## config.mk

```make
export PLATFORM = ihp-sg13g2
export DESIGN_NAME = mem_stage_ctrl_flat
export DESIGN_NICKNAME = d
export VERILOG_FILES = /design/src/rtl/mem_stage_ctrl_if.sv /design/src/rtl/mem_stage_ctrl.sv /design/src/flat_wrapper.sv
export SDC_FILE = /design/constraint.sdc
export NUM_CORES = 1
export LEC_CHECK = 0
export BUFFER_PORTS_ARGS = -buffer_cell sg13g2_buf_2
export CORE_MARGIN = 20
export CORE_UTILIZATION = 35
export CTS_BUF_LIST = sg13g2_buf_8
export CTS_CLUSTER_SIZE = 6
export DETAILED_ROUTE_END_ITERATION = 10
export PLACE_DENSITY = 0.67
export SLEW_MARGIN = 20
export SYNTH_ARGS = -nofsm -noshare
export SYNTH_HDL_FRONTEND = slang
export SYNTH_SLANG_ARGS = --single-unit
export TNS_END_PERCENT = 30
```

## constraint.sdc

```tcl
create_clock -name clk -period 2.5 [get_ports clk]
set_clock_uncertainty 0.1 [all_clocks]
set_input_delay 0 -clock clk [delete_from_list [all_inputs] [get_ports clk]]
set_output_delay 0 -clock clk [all_outputs]
set_load 0.1 [all_outputs]
```

## src/rtl/mem_stage_ctrl_if.sv

```systemverilog
// mem_stage_ctrl_if
// Bundles the MEM-stage pipeline inputs, the data-memory handshake and the
// controller results into one interface.
//   slave  : the controller side (takes pipeline and memory inputs,
//            drives requests, stall, load data and the error flag)
//   master : the environment side (pipeline register and memory model)
interface mem_stage_ctrl_if #(
  parameter int OPCODE_W = 5,
  parameter int ADDR_W   = 16,
  parameter int DATA_W   = 16
);
  // Pipeline side
  logic                valid_in;
  logic                flush;
  logic [OPCODE_W-1:0] opcode;
  logic [ADDR_W-1:0]   addr_in;
  logic [DATA_W-1:0]   wdata_in;
  // Memory side
  logic                mem_busy;
  logic                mem_done;
  logic [DATA_W-1:0]   mem_rdata;
  logic                mem_rd;
  logic                mem_wr;
  logic [ADDR_W-1:0]   mem_addr;
  logic [DATA_W-1:0]   mem_wdata;
  // Results
  logic                stall_pipe;
  logic [DATA_W-1:0]   rd_data;
  logic                rd_valid;
  logic                err;

  modport slave (
    input  valid_in, flush, opcode, addr_in, wdata_in,
    input  mem_busy, mem_done, mem_rdata,
    output mem_rd, mem_wr, mem_addr, mem_wdata,
    output stall_pipe, rd_data, rd_valid, err
  );

  modport master (
    output valid_in, flush, opcode, addr_in, wdata_in,
    output mem_busy, mem_done, mem_rdata,
    input  mem_rd, mem_wr, mem_addr, mem_wdata,
    input  stall_pipe, rd_data, rd_valid, err
  );
endinterface

```

## src/rtl/mem_stage_ctrl.sv

```systemverilog
// mem_stage_ctrl
// Multi-cycle MEM-stage controller. Decodes the MEM opcode into a load or
// store, issues a latched request to a variable-latency memory, stalls the
// pipeline until the access completes, returns load data with a one-cycle
// valid strobe, and raises a sticky error when the memory times out.
// Ports:
//   clk    : clock, all state changes on the rising edge
//   rst    : synchronous active-high reset
//   mem_if : mem_stage_ctrl_if.slave (pipeline inputs, memory handshake,
//            stall_pipe, rd_data/rd_valid, err)
module mem_stage_ctrl #(
  parameter int OPCODE_W = 5,
  parameter int ADDR_W   = 16,
  parameter int DATA_W   = 16,
  parameter int MAX_WAIT = 15   // 1..255, limited by the 8-bit counter
) (
  input  logic              clk,
  input  logic              rst,
  mem_stage_ctrl_if.slave   mem_if
);

  typedef enum logic [2:0] {
    S_IDLE,
    S_REQ,
    S_WAIT,
    S_DONE,
    S_ERR
  } state_t;

  // Last counter value allowed in WAIT before declaring a timeout.
  localparam logic [7:0] CNT_LAST = 8'(MAX_WAIT - 1);

  state_t              state_q;
  logic [7:0]          cnt_q;
  logic                is_rd_q;
  logic                mem_rd_q;
  logic                mem_wr_q;
  logic [ADDR_W-1:0]   mem_addr_q;
  logic [DATA_W-1:0]   mem_wdata_q;
  logic                stall_q;
  logic [DATA_W-1:0]   rd_data_q;
  logic                rd_valid_q;
  logic                err_q;

  logic [OPCODE_W-1:0] opcode;
  logic                rd_op;
  logic                wr_op;
  logic                accept;

  // Only the low five opcode bits select the access kind.
  assign opcode = mem_if.opcode;
  assign rd_op  = (opcode[4:0] == 5'b10001);                             // LD
  assign wr_op  = (opcode[4:0] == 5'b10000) || (opcode[4:0] == 5'b10011); // ST, STU

  assign accept = (state_q == S_IDLE) && mem_if.valid_in && !mem_if.flush
                  && (rd_op || wr_op);

  always_ff @(posedge clk) begin
    if (rst) begin
      state_q     <= S_IDLE;
      cnt_q       <= 8'd0;
      is_rd_q     <= 1'b0;
      mem_rd_q    <= 1'b0;
      mem_wr_q    <= 1'b0;
      mem_addr_q  <= '0;
      mem_wdata_q <= '0;
      stall_q     <= 1'b0;
      rd_data_q   <= '0;
      rd_valid_q  <= 1'b0;
      err_q       <= 1'b0;
    end else begin
      // rd_valid is a strobe: it is only ever set on the edge entering DONE.
      rd_valid_q <= 1'b0;
      case (state_q)
        S_IDLE: begin
          if (accept) begin
            mem_addr_q  <= mem_if.addr_in;
            mem_wdata_q <= mem_if.wdata_in;
            is_rd_q     <= rd_op;
            mem_rd_q    <= rd_op;
            mem_wr_q    <= wr_op;
            stall_q     <= 1'b1;
            state_q     <= S_REQ;
          end
        end
        S_REQ: begin
          // A busy memory holds the request even if it also signals done.
          if (!mem_if.mem_busy) begin
            mem_rd_q <= 1'b0;
            mem_wr_q <= 1'b0;
            if (mem_if.mem_done) begin
              stall_q <= 1'b0;
              state_q <= S_DONE;
              if (is_rd_q) begin
                rd_data_q  <= mem_if.mem_rdata;
                rd_valid_q <= 1'b1;
              end
            end else begin
              cnt_q   <= 8'd0;
              state_q <= S_WAIT;
            end
          end
        end
        S_WAIT: begin
          // Completion on the limit cycle still counts as success.
          if (mem_if.mem_done) begin
            stall_q <= 1'b0;
            state_q <= S_DONE;
            if (is_rd_q) begin
              rd_data_q  <= mem_if.mem_rdata;
              rd_valid_q <= 1'b1;
            end
          end else if (cnt_q == CNT_LAST) begin
            err_q   <= 1'b1;
            state_q <= S_ERR;
          end else begin
            cnt_q <= cnt_q + 8'd1;
          end
        end
        S_DONE: begin
          state_q <= S_IDLE;
        end
        S_ERR: begin
          // Locked with the pipeline stalled until reset.
          state_q <= S_ERR;
        end
        default: begin
          state_q <= S_IDLE;
        end
      endcase
    end
  end

  assign mem_if.mem_rd     = mem_rd_q;
  assign mem_if.mem_wr     = mem_wr_q;
  assign mem_if.mem_addr   = mem_addr_q;
  assign mem_if.mem_wdata  = mem_wdata_q;
  // The stall must rise in the accept cycle itself, before any register update.
  assign mem_if.stall_pipe = accept || stall_q;
  assign mem_if.rd_data    = rd_data_q;
  assign mem_if.rd_valid   = rd_valid_q;
  assign mem_if.err        = err_q;

endmodule

```

## src/flat_wrapper.sv

```systemverilog
// flat-port wrapper written by rule: the top's interface ports become plain ports
module mem_stage_ctrl_flat 
#(
  parameter int OPCODE_W = 5,
  parameter int ADDR_W   = 16,
  parameter int DATA_W   = 16,
  parameter int MAX_WAIT = 15                                          
)
  (clk, rst, mem_if_valid_in, mem_if_flush, mem_if_opcode, mem_if_addr_in, mem_if_wdata_in, mem_if_mem_busy, mem_if_mem_done, mem_if_mem_rdata, mem_if_mem_rd, mem_if_mem_wr, mem_if_mem_addr, mem_if_mem_wdata, mem_if_stall_pipe, mem_if_rd_data, mem_if_rd_valid, mem_if_err);
  mem_stage_ctrl_if #(.OPCODE_W(OPCODE_W), .ADDR_W(ADDR_W), .DATA_W(DATA_W)) mem_if_i ();
  input  logic clk;
  input  logic rst;
  input wire logic [$bits(mem_if_i.valid_in)-1:0] mem_if_valid_in;
  input wire logic [$bits(mem_if_i.flush)-1:0] mem_if_flush;
  input wire logic [$bits(mem_if_i.opcode)-1:0] mem_if_opcode;
  input wire logic [$bits(mem_if_i.addr_in)-1:0] mem_if_addr_in;
  input wire logic [$bits(mem_if_i.wdata_in)-1:0] mem_if_wdata_in;
  input wire logic [$bits(mem_if_i.mem_busy)-1:0] mem_if_mem_busy;
  input wire logic [$bits(mem_if_i.mem_done)-1:0] mem_if_mem_done;
  input wire logic [$bits(mem_if_i.mem_rdata)-1:0] mem_if_mem_rdata;
  output wire logic [$bits(mem_if_i.mem_rd)-1:0] mem_if_mem_rd;
  output wire logic [$bits(mem_if_i.mem_wr)-1:0] mem_if_mem_wr;
  output wire logic [$bits(mem_if_i.mem_addr)-1:0] mem_if_mem_addr;
  output wire logic [$bits(mem_if_i.mem_wdata)-1:0] mem_if_mem_wdata;
  output wire logic [$bits(mem_if_i.stall_pipe)-1:0] mem_if_stall_pipe;
  output wire logic [$bits(mem_if_i.rd_data)-1:0] mem_if_rd_data;
  output wire logic [$bits(mem_if_i.rd_valid)-1:0] mem_if_rd_valid;
  output wire logic [$bits(mem_if_i.err)-1:0] mem_if_err;
  assign mem_if_i.valid_in = mem_if_valid_in;
  assign mem_if_i.flush = mem_if_flush;
  assign mem_if_i.opcode = mem_if_opcode;
  assign mem_if_i.addr_in = mem_if_addr_in;
  assign mem_if_i.wdata_in = mem_if_wdata_in;
  assign mem_if_i.mem_busy = mem_if_mem_busy;
  assign mem_if_i.mem_done = mem_if_mem_done;
  assign mem_if_i.mem_rdata = mem_if_mem_rdata;
  assign mem_if_mem_rd = mem_if_i.mem_rd;
  assign mem_if_mem_wr = mem_if_i.mem_wr;
  assign mem_if_mem_addr = mem_if_i.mem_addr;
  assign mem_if_mem_wdata = mem_if_i.mem_wdata;
  assign mem_if_stall_pipe = mem_if_i.stall_pipe;
  assign mem_if_rd_data = mem_if_i.rd_data;
  assign mem_if_rd_valid = mem_if_i.rd_valid;
  assign mem_if_err = mem_if_i.err;
  mem_stage_ctrl #(.OPCODE_W(OPCODE_W), .ADDR_W(ADDR_W), .DATA_W(DATA_W), .MAX_WAIT(MAX_WAIT)) u_core (.clk(clk), .rst(rst), .mem_if(mem_if_i));
endmodule
```

==> flow_summary.yaml, run 1 <==
worst_setup_path:
  max_stage_delay_ns: 0.40
  start_kind: "flip-flop"
  cp_slowest_cell: "dlygate4sd3_1"
  cp_max_fo: 8
  end_kind: "flip-flop"
  crit_chain: "nor2b_1 > nand4_1 > nor3_2 > buf_1 > buf_1 > buf_1 > nand2_1 > a21oi_1 > dlygate4sd3_1"
  path_common_cell: "buf_1"
  worstPathArrival_ns: 1.94
  worstSetupPathType: "flip-flop to flip-flop"
  critical_path_required_ns: 2.50
synth:
  synth_flop_cell: "dfrbpq_1"
  synth_area_sq_um: 5520
  synth_cell_type_count: 27
  synth.top_cell.area_share: 0.577
  synth_area_leaders: "dfrbpq_1 58%, a21oi_1 9.5%, nand2_1 9.3%, nand2b_1 7.1%, nor2_1 2.1%"
  yosysMostFrequentCell: "nand2_1"
  yosys_warnings: 1
  syn_avg_cell_area_sq_um: 16.8
  synth_top_cell_by_area: "dfrbpq_1"
  synth_seq_cells: 65
  synthCells: 329
  ys_seq_area_frac: 0.577
  synth_commonest_cells: "71 x nand2_1, 65 x dfrbpq_1, 58 x a21oi_1"
detailed_routing:
  viasPerCell: 4.82
  vias: 2894
  postRouteAntennaNets: 0
  drc: 0
  dr.pass1.iters: 4
  drt_iter0_markers: 80
  detail_route.wirelength_mm: 13.1
  wl_per_cell_microns: 21.7
final_layout:
  register_area_sq_um: 3180
  antenna-diode-count: 0
  multiInputGateArea_sq_um: 2080
  drive_above_1_share: 0.215
  instances_no_fill: 601
  nets: 647
  syn2layout_area_growth_pct: 52.5
  num-fill-cells: 880
timing:
  period_needed_ns: 1.94
  final.setup.worst_slack_ns: 0.564
  slew_viol_final: 0
  timing.fmax_mhz: 517
  hold_viol_final: 0
  fin_crit_sh: 0.774
  grt_setup_unrepaired: "false"
  setup_viol: 0
  drv_fanout: 1
  tightest_slew_ns: 0.439
  slew-limit-headroom: 0.825
  tns_ns: 0
placement:
  port_buffers: 111
  dp_hpwl_mm: 9.54
  place.gp.congestion: 0.542
  pre_cts_slack_ns: 0.890
  dp.cells: 510
grt:
  grt_pass1_vias: 3065
  grt_max_degree: 17
  grtUsageTotal: 0.0655
  grt_pass1_wl_mm: 19.8
  grt_overflow: 0
  antenna_found_initial: 0
floorplanning:
  rows: 32
  coreArea_sq_um: 15200
  die_y_microns: 166
  die_w_microns: 166
  start_util: 0.364
  ioPinCount: 112
  die_area_sq_um: 27400
  num_tap_cells: 0
clocking:
  cts_buffer_depth: 2
  htreeDepth: 4
  path_clk_slew_ns: 0.03
  clk-insertion-delay-late_ns: 0.22
  cts_made_buffers: 17
  cts-root-buf: "buf_8"
  cts_tree: "done"
  clkSinkCount: 65
power_and_ir_drop:
  cellPowerDensity_nw_per_um2: 284
  cellLeakagePower_nw: 469
  total_power_w: 0.00239
  vdd_drop_max_mv: 4.45
min_path:
  hp-class: "input pin to flip-flop"
status:
  status: "finished, violations left"
  violations: "fanout limit"
run:
  max_cap_violations: 0
-- layout by cell type (no fill, tap or decap), types with 4 or more instances in the layout --
cell / instances
inv_1: 24
buf_2: 111
nand3_1: 4
nand2_1: 71
a21oi_1: 58
tiehi: 65
dfrbpq_1: 65
nor2_1: 16
o21ai_1: 7
buf_8: 17
nor2b_1: 6
nand2b_1: 43
buf_1: 24
dlygate4sd3_1: 59
and2_1: 5
-- registers in the layout, summed over array words and instances (netlist names) --
signal and count:
u_core.cnt_q 8, u_core.is_rd_q 1, u_core.mem_if.err 1, u_core.mem_if.mem_addr 16, u_core.mem_if.mem_rd 1, u_core.mem_if.mem_wdata 16
u_core.mem_if.mem_wr 1, u_core.mem_if.rd_data 16, u_core.mem_if.rd_valid 1, u_core.stall_q 1, u_core.state_q 3
-- cell type report --
type                       count  area share
multi-input combinational    236       0.248
tie                           65      0.0561
timing repair buffer         194       0.255
clock buffer                  17      0.0476
sequential                    65       0.378
clock inverter                15     0.00970
inverter                       9     0.00582
-- metrics by stage --
step	hold WS, ns	utilization	cell area, sq um
3_5_place_dp	0.0757	0.460	6970
3_3_place_gp	0.0708	0.460	6970
5_1_grt	0.0418	0.555	8420
6_report	0.0369	0.555	8420
2_1_floorplan	0.00576	-	5980
4_1_cts	0.0232	0.555	8420
-- worst max-delay path, delay by kind of cell, from the launching register on --
kind | cells | cell delay (ns)
AOI/OAI and AO/OA | 1 | 0.09
buffers and inverters | 4 | 0.89
DFF | 1 | 0.23
and+or+nand+nor | 4 | 0.51
-- final timing paths --
path	cells past startpoint	slack, ns	start	to
setup reg to reg	9	0.56	u_core.state_q[0]	u_core.mem_if.mem_addr[3]
hold / removal	4	0.04	mem_if_mem_done	u_core.cnt_q[7]
hold reg to reg	2	0.19	u_core.mem_if.err	u_core.mem_if.err
setup / recovery	9	0.56	u_core.state_q[0]	u_core.mem_if.mem_addr[3]
-- cell families (layout without fill, tap and decap cells) --
group,Yosys count,count (layout),synth area share
buffers and inverters,27,235,0.0444
XOR/XNOR,2,2,0.00526
multiplexers,2,2,0.00657
other,1,65,0.00131
flip-flops,65,65,0.577
AND/OR/NAND/NOR,162,162,0.246
AO/OA/AOI/OAI,70,70,0.119
-- power breakdown --
part | total, W | internal (W) | switching, W
combinational | 0.000152 | 0.0000822 | 0.0000695
clock | 0.000820 | 0.000512 | 0.000308
sequential | 0.00142 | 0.00142 | 0.00000209
-- per-layer routing --
layer	vias to the layer above	global-route usage	wire length, microns	share of wire
Metal5	-	0	0	0
Metal4	0	0	42	0.0032
Metal1	1606	-	-	-
Metal3	8	0.108	5960	0.46
Metal2	1280	0.160	7060	0.54
-- timing repair --
| action | 4_1_cts | 5_1_grt |
|---|---|---|
| hold buffers | 59 | 0 |
| setup buffers | 0 | 0 |
| hold endpoints to repair | 51 | 0 |
| gates resized for setup | 0 | 0 |
(Power assumes the default switching activity.)
==> run 2: changes to the inputs <==
==> constraint.sdc (replaced) <==
create_clock -name clk -period 1.9 [get_ports clk]
set_clock_uncertainty 0.1 [all_clocks]
set_input_delay 0 -clock clk [delete_from_list [all_inputs] [get_ports clk]]
set_output_delay 0 -clock clk [all_outputs]
set_load 0.1 [all_outputs]
==> flow_summary.yaml, run 2 (synthesis gave the netlist of run 1 again) <==
power_and_ir_drop:
  cellPowerDensity_nw_per_um2: 370
  cellLeakagePower_nw: 467
  vdd_drop_max_mv: 5.44
detailed_routing:
  wl_metal4_microns: 139
  dr.pass1.iters: 4
  detail_route.wirelength_mm: 13.2
  wl_metal3_mm: 5.80
  metal2Wirelength_mm: 7.24
  wl_per_cell_microns: 21.7
  postRouteAntennaNets: 0
  vias: 2978
  drc: 0
  viasPerCell: 4.91
  drt_iter0_markers: 153
worst_setup_path:
  worstSetupPathType: "flip-flop to flip-flop"
  r2r_setup_slack_ns: 0.12
  start_kind: "flip-flop"
  worstRegToRegCells: 8
  r2r-end: "u_core.mem_if.mem_addr[2]"
  r2r-start: "u_core.state_q[0]"
  critical_path_required_ns: 1.90
  cp_max_fo: 8
  end_kind: "flip-flop"
  worstPathArrival_ns: 1.78
final_layout:
  antenna-diode-count: 0
  nets: 653
  postLayoutCoreUtil: 0.561
  design_area_sq_um: 8500
  drive_above_1_share: 0.217
  syn2layout_area_growth_pct: 53.9
  final_cell_mix: "113 x buf_2, 71 x nand2_1, 65 x dfrbpq_1, 65 x tiehi, 61 x dlygate4sd3_1"
  final_common_cell: "buf_2"
placement:
  place_area_sq_um: 6980
  port_buffers: 111
  place.gp.congestion: 0.542
  pre_cts_slack_ns: 0.449
  dp_hpwl_mm: 9.73
grt:
  grt_pass1_wl_mm: 20.0
  grt_pass1_vias: 3056
  antenna_found_initial: 0
  grt_max_degree: 17
  grtUsageTotal: 0.0654
  grt_overflow: 0
timing:
  fin_crit_sh: 0.936
  grt_setup_unrepaired: "false"
  period_needed_ns: 1.78
  slew_viol_final: 0
  hold_viol_final: 0
  setup_viol: 0
  timing.fmax_mhz: 562
  slew-limit-headroom: 0.820
  drv_fanout: 1
  final.setup.worst_slack_ns: 0.122
  tns_ns: 0
  tightest_slew_ns: 0.451
status:
  violations: "fanout limit"
  status: "finished, violations left"
clocking:
  cts_buffer_depth: 2
  cts_tree: "done"
  clk-insertion-delay-late_ns: 0.22
  htreeDepth: 4
  cts_made_buffers: 17
  cts-root-buf: "buf_8"
  clkSinkCount: 65
  path_clk_slew_ns: 0.03
min_path:
  hold_path_end: "u_core.state_q[1]"
  hp-class: "input pin to flip-flop"
  hold_path.startpoint: "mem_if_mem_busy"
  hold_path_depth: 4
floorplanning:
  die_w_microns: 166
  coreArea_sq_um: 15200
  start_util: 0.364
  die_area_sq_um: 27400
  rows: 32
  ioPinCount: 112
  die_y_microns: 166
  num_tap_cells: 0
run:
  max_cap_violations: 0
-- run 2: changes by cell type in the layout (fill, tap and decap cells not counted), sizes merged --
| cell | previous run | this run |
|---|---|---|
| buf | 152 | 156 |
| dlygate4sd3 | 59 | 61 |
-- run 2: through the flow --
| stage | hold WS [ns] | instances | total power, W |
|---|---|---|---|
| finish | 0.0182 | 607 | 0.00315 |
| CTS | 0.00942 | 604 | 0.00317 |
| floorplan | 0.00576 | 393 | 0.00195 |
| global route | 0.0154 | 607 | 0.00325 |
| global placement | 0.0706 | 511 | 0.00201 |
| detailed placement | 0.0731 | 511 | 0.00201 |
-- run 2: metal layers --
| metal | global-route usage | part of all wire | up-vias |
|---|---|---|---|
| Metal4 | 0 | 0.011 | 2 |
| Metal1 | - | - | 1615 |
| Metal3 | 0.100 | 0.44 | 34 |
| Metal5 | 0 | 0.0013 | - |
| Metal2 | 0.169 | 0.55 | 1327 |
-- run 2: power breakdown --
part	switching, W	total (W)	internal (W)
Sequential	0.00000284	0.00187	0.00186
Clock	0.000404	0.00108	0.000673
Combinational	0.0000921	0.000203	0.000110
Total	0.000499	0.00315	0.00265
-- run 2: worst max-delay path by stage --
stage | from | end | cells after the start
after floorplan | u_core.state_q[0] | mem_if_stall_pipe | 6
after global placement | u_core.state_q[0] | u_core.mem_if.mem_wdata[1] | 7
after detailed placement | u_core.state_q[0] | u_core.mem_if.mem_wdata[12] | 7
after CTS | u_core.state_q[0] | u_core.mem_if.mem_addr[4] | 8
after global routing | u_core.state_q[0] | u_core.mem_if.mem_addr[4] | 8
final | u_core.state_q[0] | u_core.mem_if.mem_addr[2] | 8
-- run 2: area by class of cell --
class,count,area [sq um]
clock buffer,17,401
clock inverter,15,81.6
fill,852,6660
inverter,9,49.0
multi-input combinational,236,2080
sequential,65,3180
tie,65,472
timing repair buffer,200,2230
-- run 2: critical path, cell delays in order (launching register included) --
cell and delay [ns]:
dfrbpq_1 0.23, nor2b_1 0.10, nand4_1 0.16, nor3_2 0.24, buf_8 0.14, buf_1 0.14
nand2b_1 0.10, a21oi_1 0.06, dlygate4sd3_1 0.38
-- run 2: what timing repair did --
action | 4_1_cts | 5_1_grt
hold buffers | 61 | 0
setup buffers | 0 | 3
gates resized for setup | 0 | 4
endpoints found under the setup margin | 0 | 3
endpoints found under the hold margin | 52 | 0
==> run 3: changes to the inputs <==
--- a/config.mk
+++ b/config.mk
@@ -5,13 +5,13 @@
 export SDC_FILE = /design/constraint.sdc
 export NUM_CORES = 1
 export LEC_CHECK = 0
+export ABC_AREA = 1
 export BUFFER_PORTS_ARGS = -buffer_cell sg13g2_buf_2
-export CORE_MARGIN = 20
-export CORE_UTILIZATION = 35
+export CORE_UTILIZATION = 52
 export CTS_BUF_LIST = sg13g2_buf_8
 export CTS_CLUSTER_SIZE = 6
 export DETAILED_ROUTE_END_ITERATION = 10
-export PLACE_DENSITY = 0.67
+export PLACE_DENSITY = 0.91
 export SLEW_MARGIN = 20
 export SYNTH_ARGS = -nofsm -noshare
 export SYNTH_HDL_FRONTEND = slang
==> flow_summary.yaml, run 3 <==
detailed_routing:
  postRouteAntennaNets: 0
  wl_per_cell_microns: 25.1
  detail_route.wirelength_mm: 15.4
  drc: 0
  drt_iter0_markers: 352
  vias: 3321
  viasPerCell: 5.42
  dr.pass1.iters: 5
synth:
  synth_cell_type_count: 25
  synthCells: 341
  yosysMostFrequentCell: "inv_1"
  synth_area_leaders: "dfrbpq_1 59%, a21oi_1 11%, o21ai_1 8.5%, inv_1 6.6%, nand2_1 3.5%"
  synth_commonest_cells: "66 x inv_1, 65 x dfrbpq_1, 64 x a21oi_1"
  yosys_warnings: 1
  synth_area_sq_um: 5440
  synth_top_cell_by_area: "dfrbpq_1"
  syn_avg_cell_area_sq_um: 15.9
  synth_flop_cell: "dfrbpq_1"
  synth.top_cell.area_share: 0.586
  synth_seq_cells: 65
  ys_seq_area_frac: 0.586
timing:
  tightest_slew_ns: 0.354
  final.setup.worst_slack_ns: 0.323
  grt_setup_unrepaired: "false"
  fin_crit_sh: 0.830
  slew-limit-headroom: 0.859
  whs_ns: 0.0275
  slew_viol_final: 0
  drv_fanout: 1
  tns_ns: 0
  hold_viol_final: 0
  timing.fmax_mhz: 634
  period_needed_ns: 1.58
  setup_viol: 0
final_layout:
  drive_above_1_share: 0.223
  final_cell_mix: "111 x buf_2, 81 x inv_1, 65 x dfrbpq_1, 65 x tiehi, 64 x a21oi_1"
  design_area_sq_um: 8330
  nets: 659
  final_common_cell: "buf_2"
  antenna-diode-count: 0
  syn2layout_area_growth_pct: 53.1
min_path:
  hp-class: "input pin to flip-flop"
  hold_path_end: "u_core.is_rd_q"
  hold_path.startpoint: "mem_if_opcode[0]"
  hold_path_depth: 5
floorplanning:
  coreArea_sq_um: 10000
  start_util: 0.544
  die_y_microns: 137
  die_w_microns: 137
  die_area_sq_um: 18800
  rows: 26
  ioPinCount: 112
  num_tap_cells: 0
worst_setup_path:
  r2r-end: "u_core.mem_if.rd_data[0]"
  r2r-start: "u_core.state_q[0]"
  critical_path_required_ns: 1.90
  start_kind: "flip-flop"
  end_kind: "flip-flop"
  worstSetupPathType: "flip-flop to flip-flop"
  r2r_setup_slack_ns: 0.32
  cp_max_fo: 8
  worstRegToRegCells: 8
  worstPathArrival_ns: 1.58
clocking:
  cts_tree: "done"
  path_clk_slew_ns: 0.03
  postCtsHoldBufs: 56
  cts_buffer_depth: 2
  htreeDepth: 4
  cts-root-buf: "buf_8"
  clkSinkCount: 65
  clk-insertion-delay-late_ns: 0.22
  post-cts-setup-buffers: 0
  cts_made_buffers: 17
  cts_resized: 0
power_and_ir_drop:
  seq_power_share: 0.541
  power_frac_comb: 0.157
  clock_power_share: 0.303
  cellPowerDensity_nw_per_um2: 434
  switching_share: 0.222
  p_int_w: 0.00281
  vdd_drop_max_mv: 4.53
  cellLeakagePower_nw: 185
  switchingPower_w: 0.000801
grt:
  grt_pass1_wl_mm: 23.3
  grt_pass1_vias: 3202
  antenna_found_initial: 0
  grt_overflow: 0
  grt_max_degree: 17
  grtUsageTotal: 0.113
placement:
  place.gp.congestion: 0.557
  pre_cts_slack_ns: 0.350
  port_buffers: 111
  place_area_sq_um: 6930
  dp_hpwl_mm: 9.48
status:
  status: "finished, violations left"
  violations: "fanout limit"
run:
  max_cap_violations: 0
-- run 3: cell count changes after synthesis, moves of 6 or more --
cell	before	now
inv_1	9	66
nand2_1	71	26
o21ai_1	7	51
nand2b_1	43	5
nand3_1	4	12
a21oi_1	58	64
-- run 3: how the worst max path moves through the flow --
| stage | to | start | slack (ns) |
|---|---|---|---|
| 2_1_floorplan | mem_if_stall_pipe | u_core.state_q[2] | 0.73 |
| 5_1_grt | u_core.mem_if.rd_data[0] | u_core.state_q[0] | 0.20 |
| 3_3_place_gp | u_core.mem_if.rd_data[11] | u_core.state_q[0] | 0.46 |
| 6_report | u_core.mem_if.rd_data[0] | u_core.state_q[0] | 0.32 |
| 3_5_place_dp | u_core.mem_if.rd_data[0] | u_core.state_q[0] | 0.35 |
| 4_1_cts | u_core.mem_if.rd_data[0] | u_core.state_q[0] | 0.34 |
-- run 3: worst max-delay path, cell delays in order (launching register included) --
cell and delay [ns]:
dfrbpq_1 0.20, inv_2 0.05, nand3_1 0.31, nand2_2 0.11, nand4_1 0.15, buf_1 0.19
buf_1 0.17, o21ai_1 0.12, a21oi_1 0.05
-- run 3: cell type report --
cell class	count	area, sq um
flip-flops and latches	65	3180
repair buffers	194	2120
multi-input cells	189	1700
fillers	324	1670
tie cells	65	472
clock buffers	17	401
inverters	68	374
clock inverters	15	81.6
-- run 3: metrics by stage --
stage | instances | total power [W] | util
final | 613 | 0.00361 | 0.833
after global routing | 613 | 0.00374 | 0.833
after CTS | 613 | 0.00358 | 0.833
after detailed placement | 525 | 0.00244 | 0.693
after global placement | 525 | 0.00242 | 0.693
after floorplan | 405 | 0.00232 | -
-- run 3: cell families after synthesis --
logic type	Yosys count	synth area share
AOI/OAI and AO/OA	119	0.201
buffers and inverters	86	0.101
DFF	65	0.586
other	1	0.00133
and+or+nand+nor	70	0.111
-- run 3: metal layers --
layer	GRT usage	routed length [microns]	up-vias
Metal1	-	-	1619
Metal2	0.308	8160	1512
Metal3	0.153	6010	186
Metal4	0.0110	1180	4
Metal5	0	23	-
-- run 3: power groups by stage --
stage / registers [W] / clock network [W] / logic [W]
after floorplan: 0.00204 / 0 / 0.000275
after CTS: 0.00195 / 0.00108 / 0.000542
after global routing: 0.00196 / 0.00117 / 0.000616
final: 0.00195 / 0.00109 / 0.000566
after detailed placement: 0.00197 / 0 / 0.000470
after global placement: 0.00196 / 0 / 0.000461
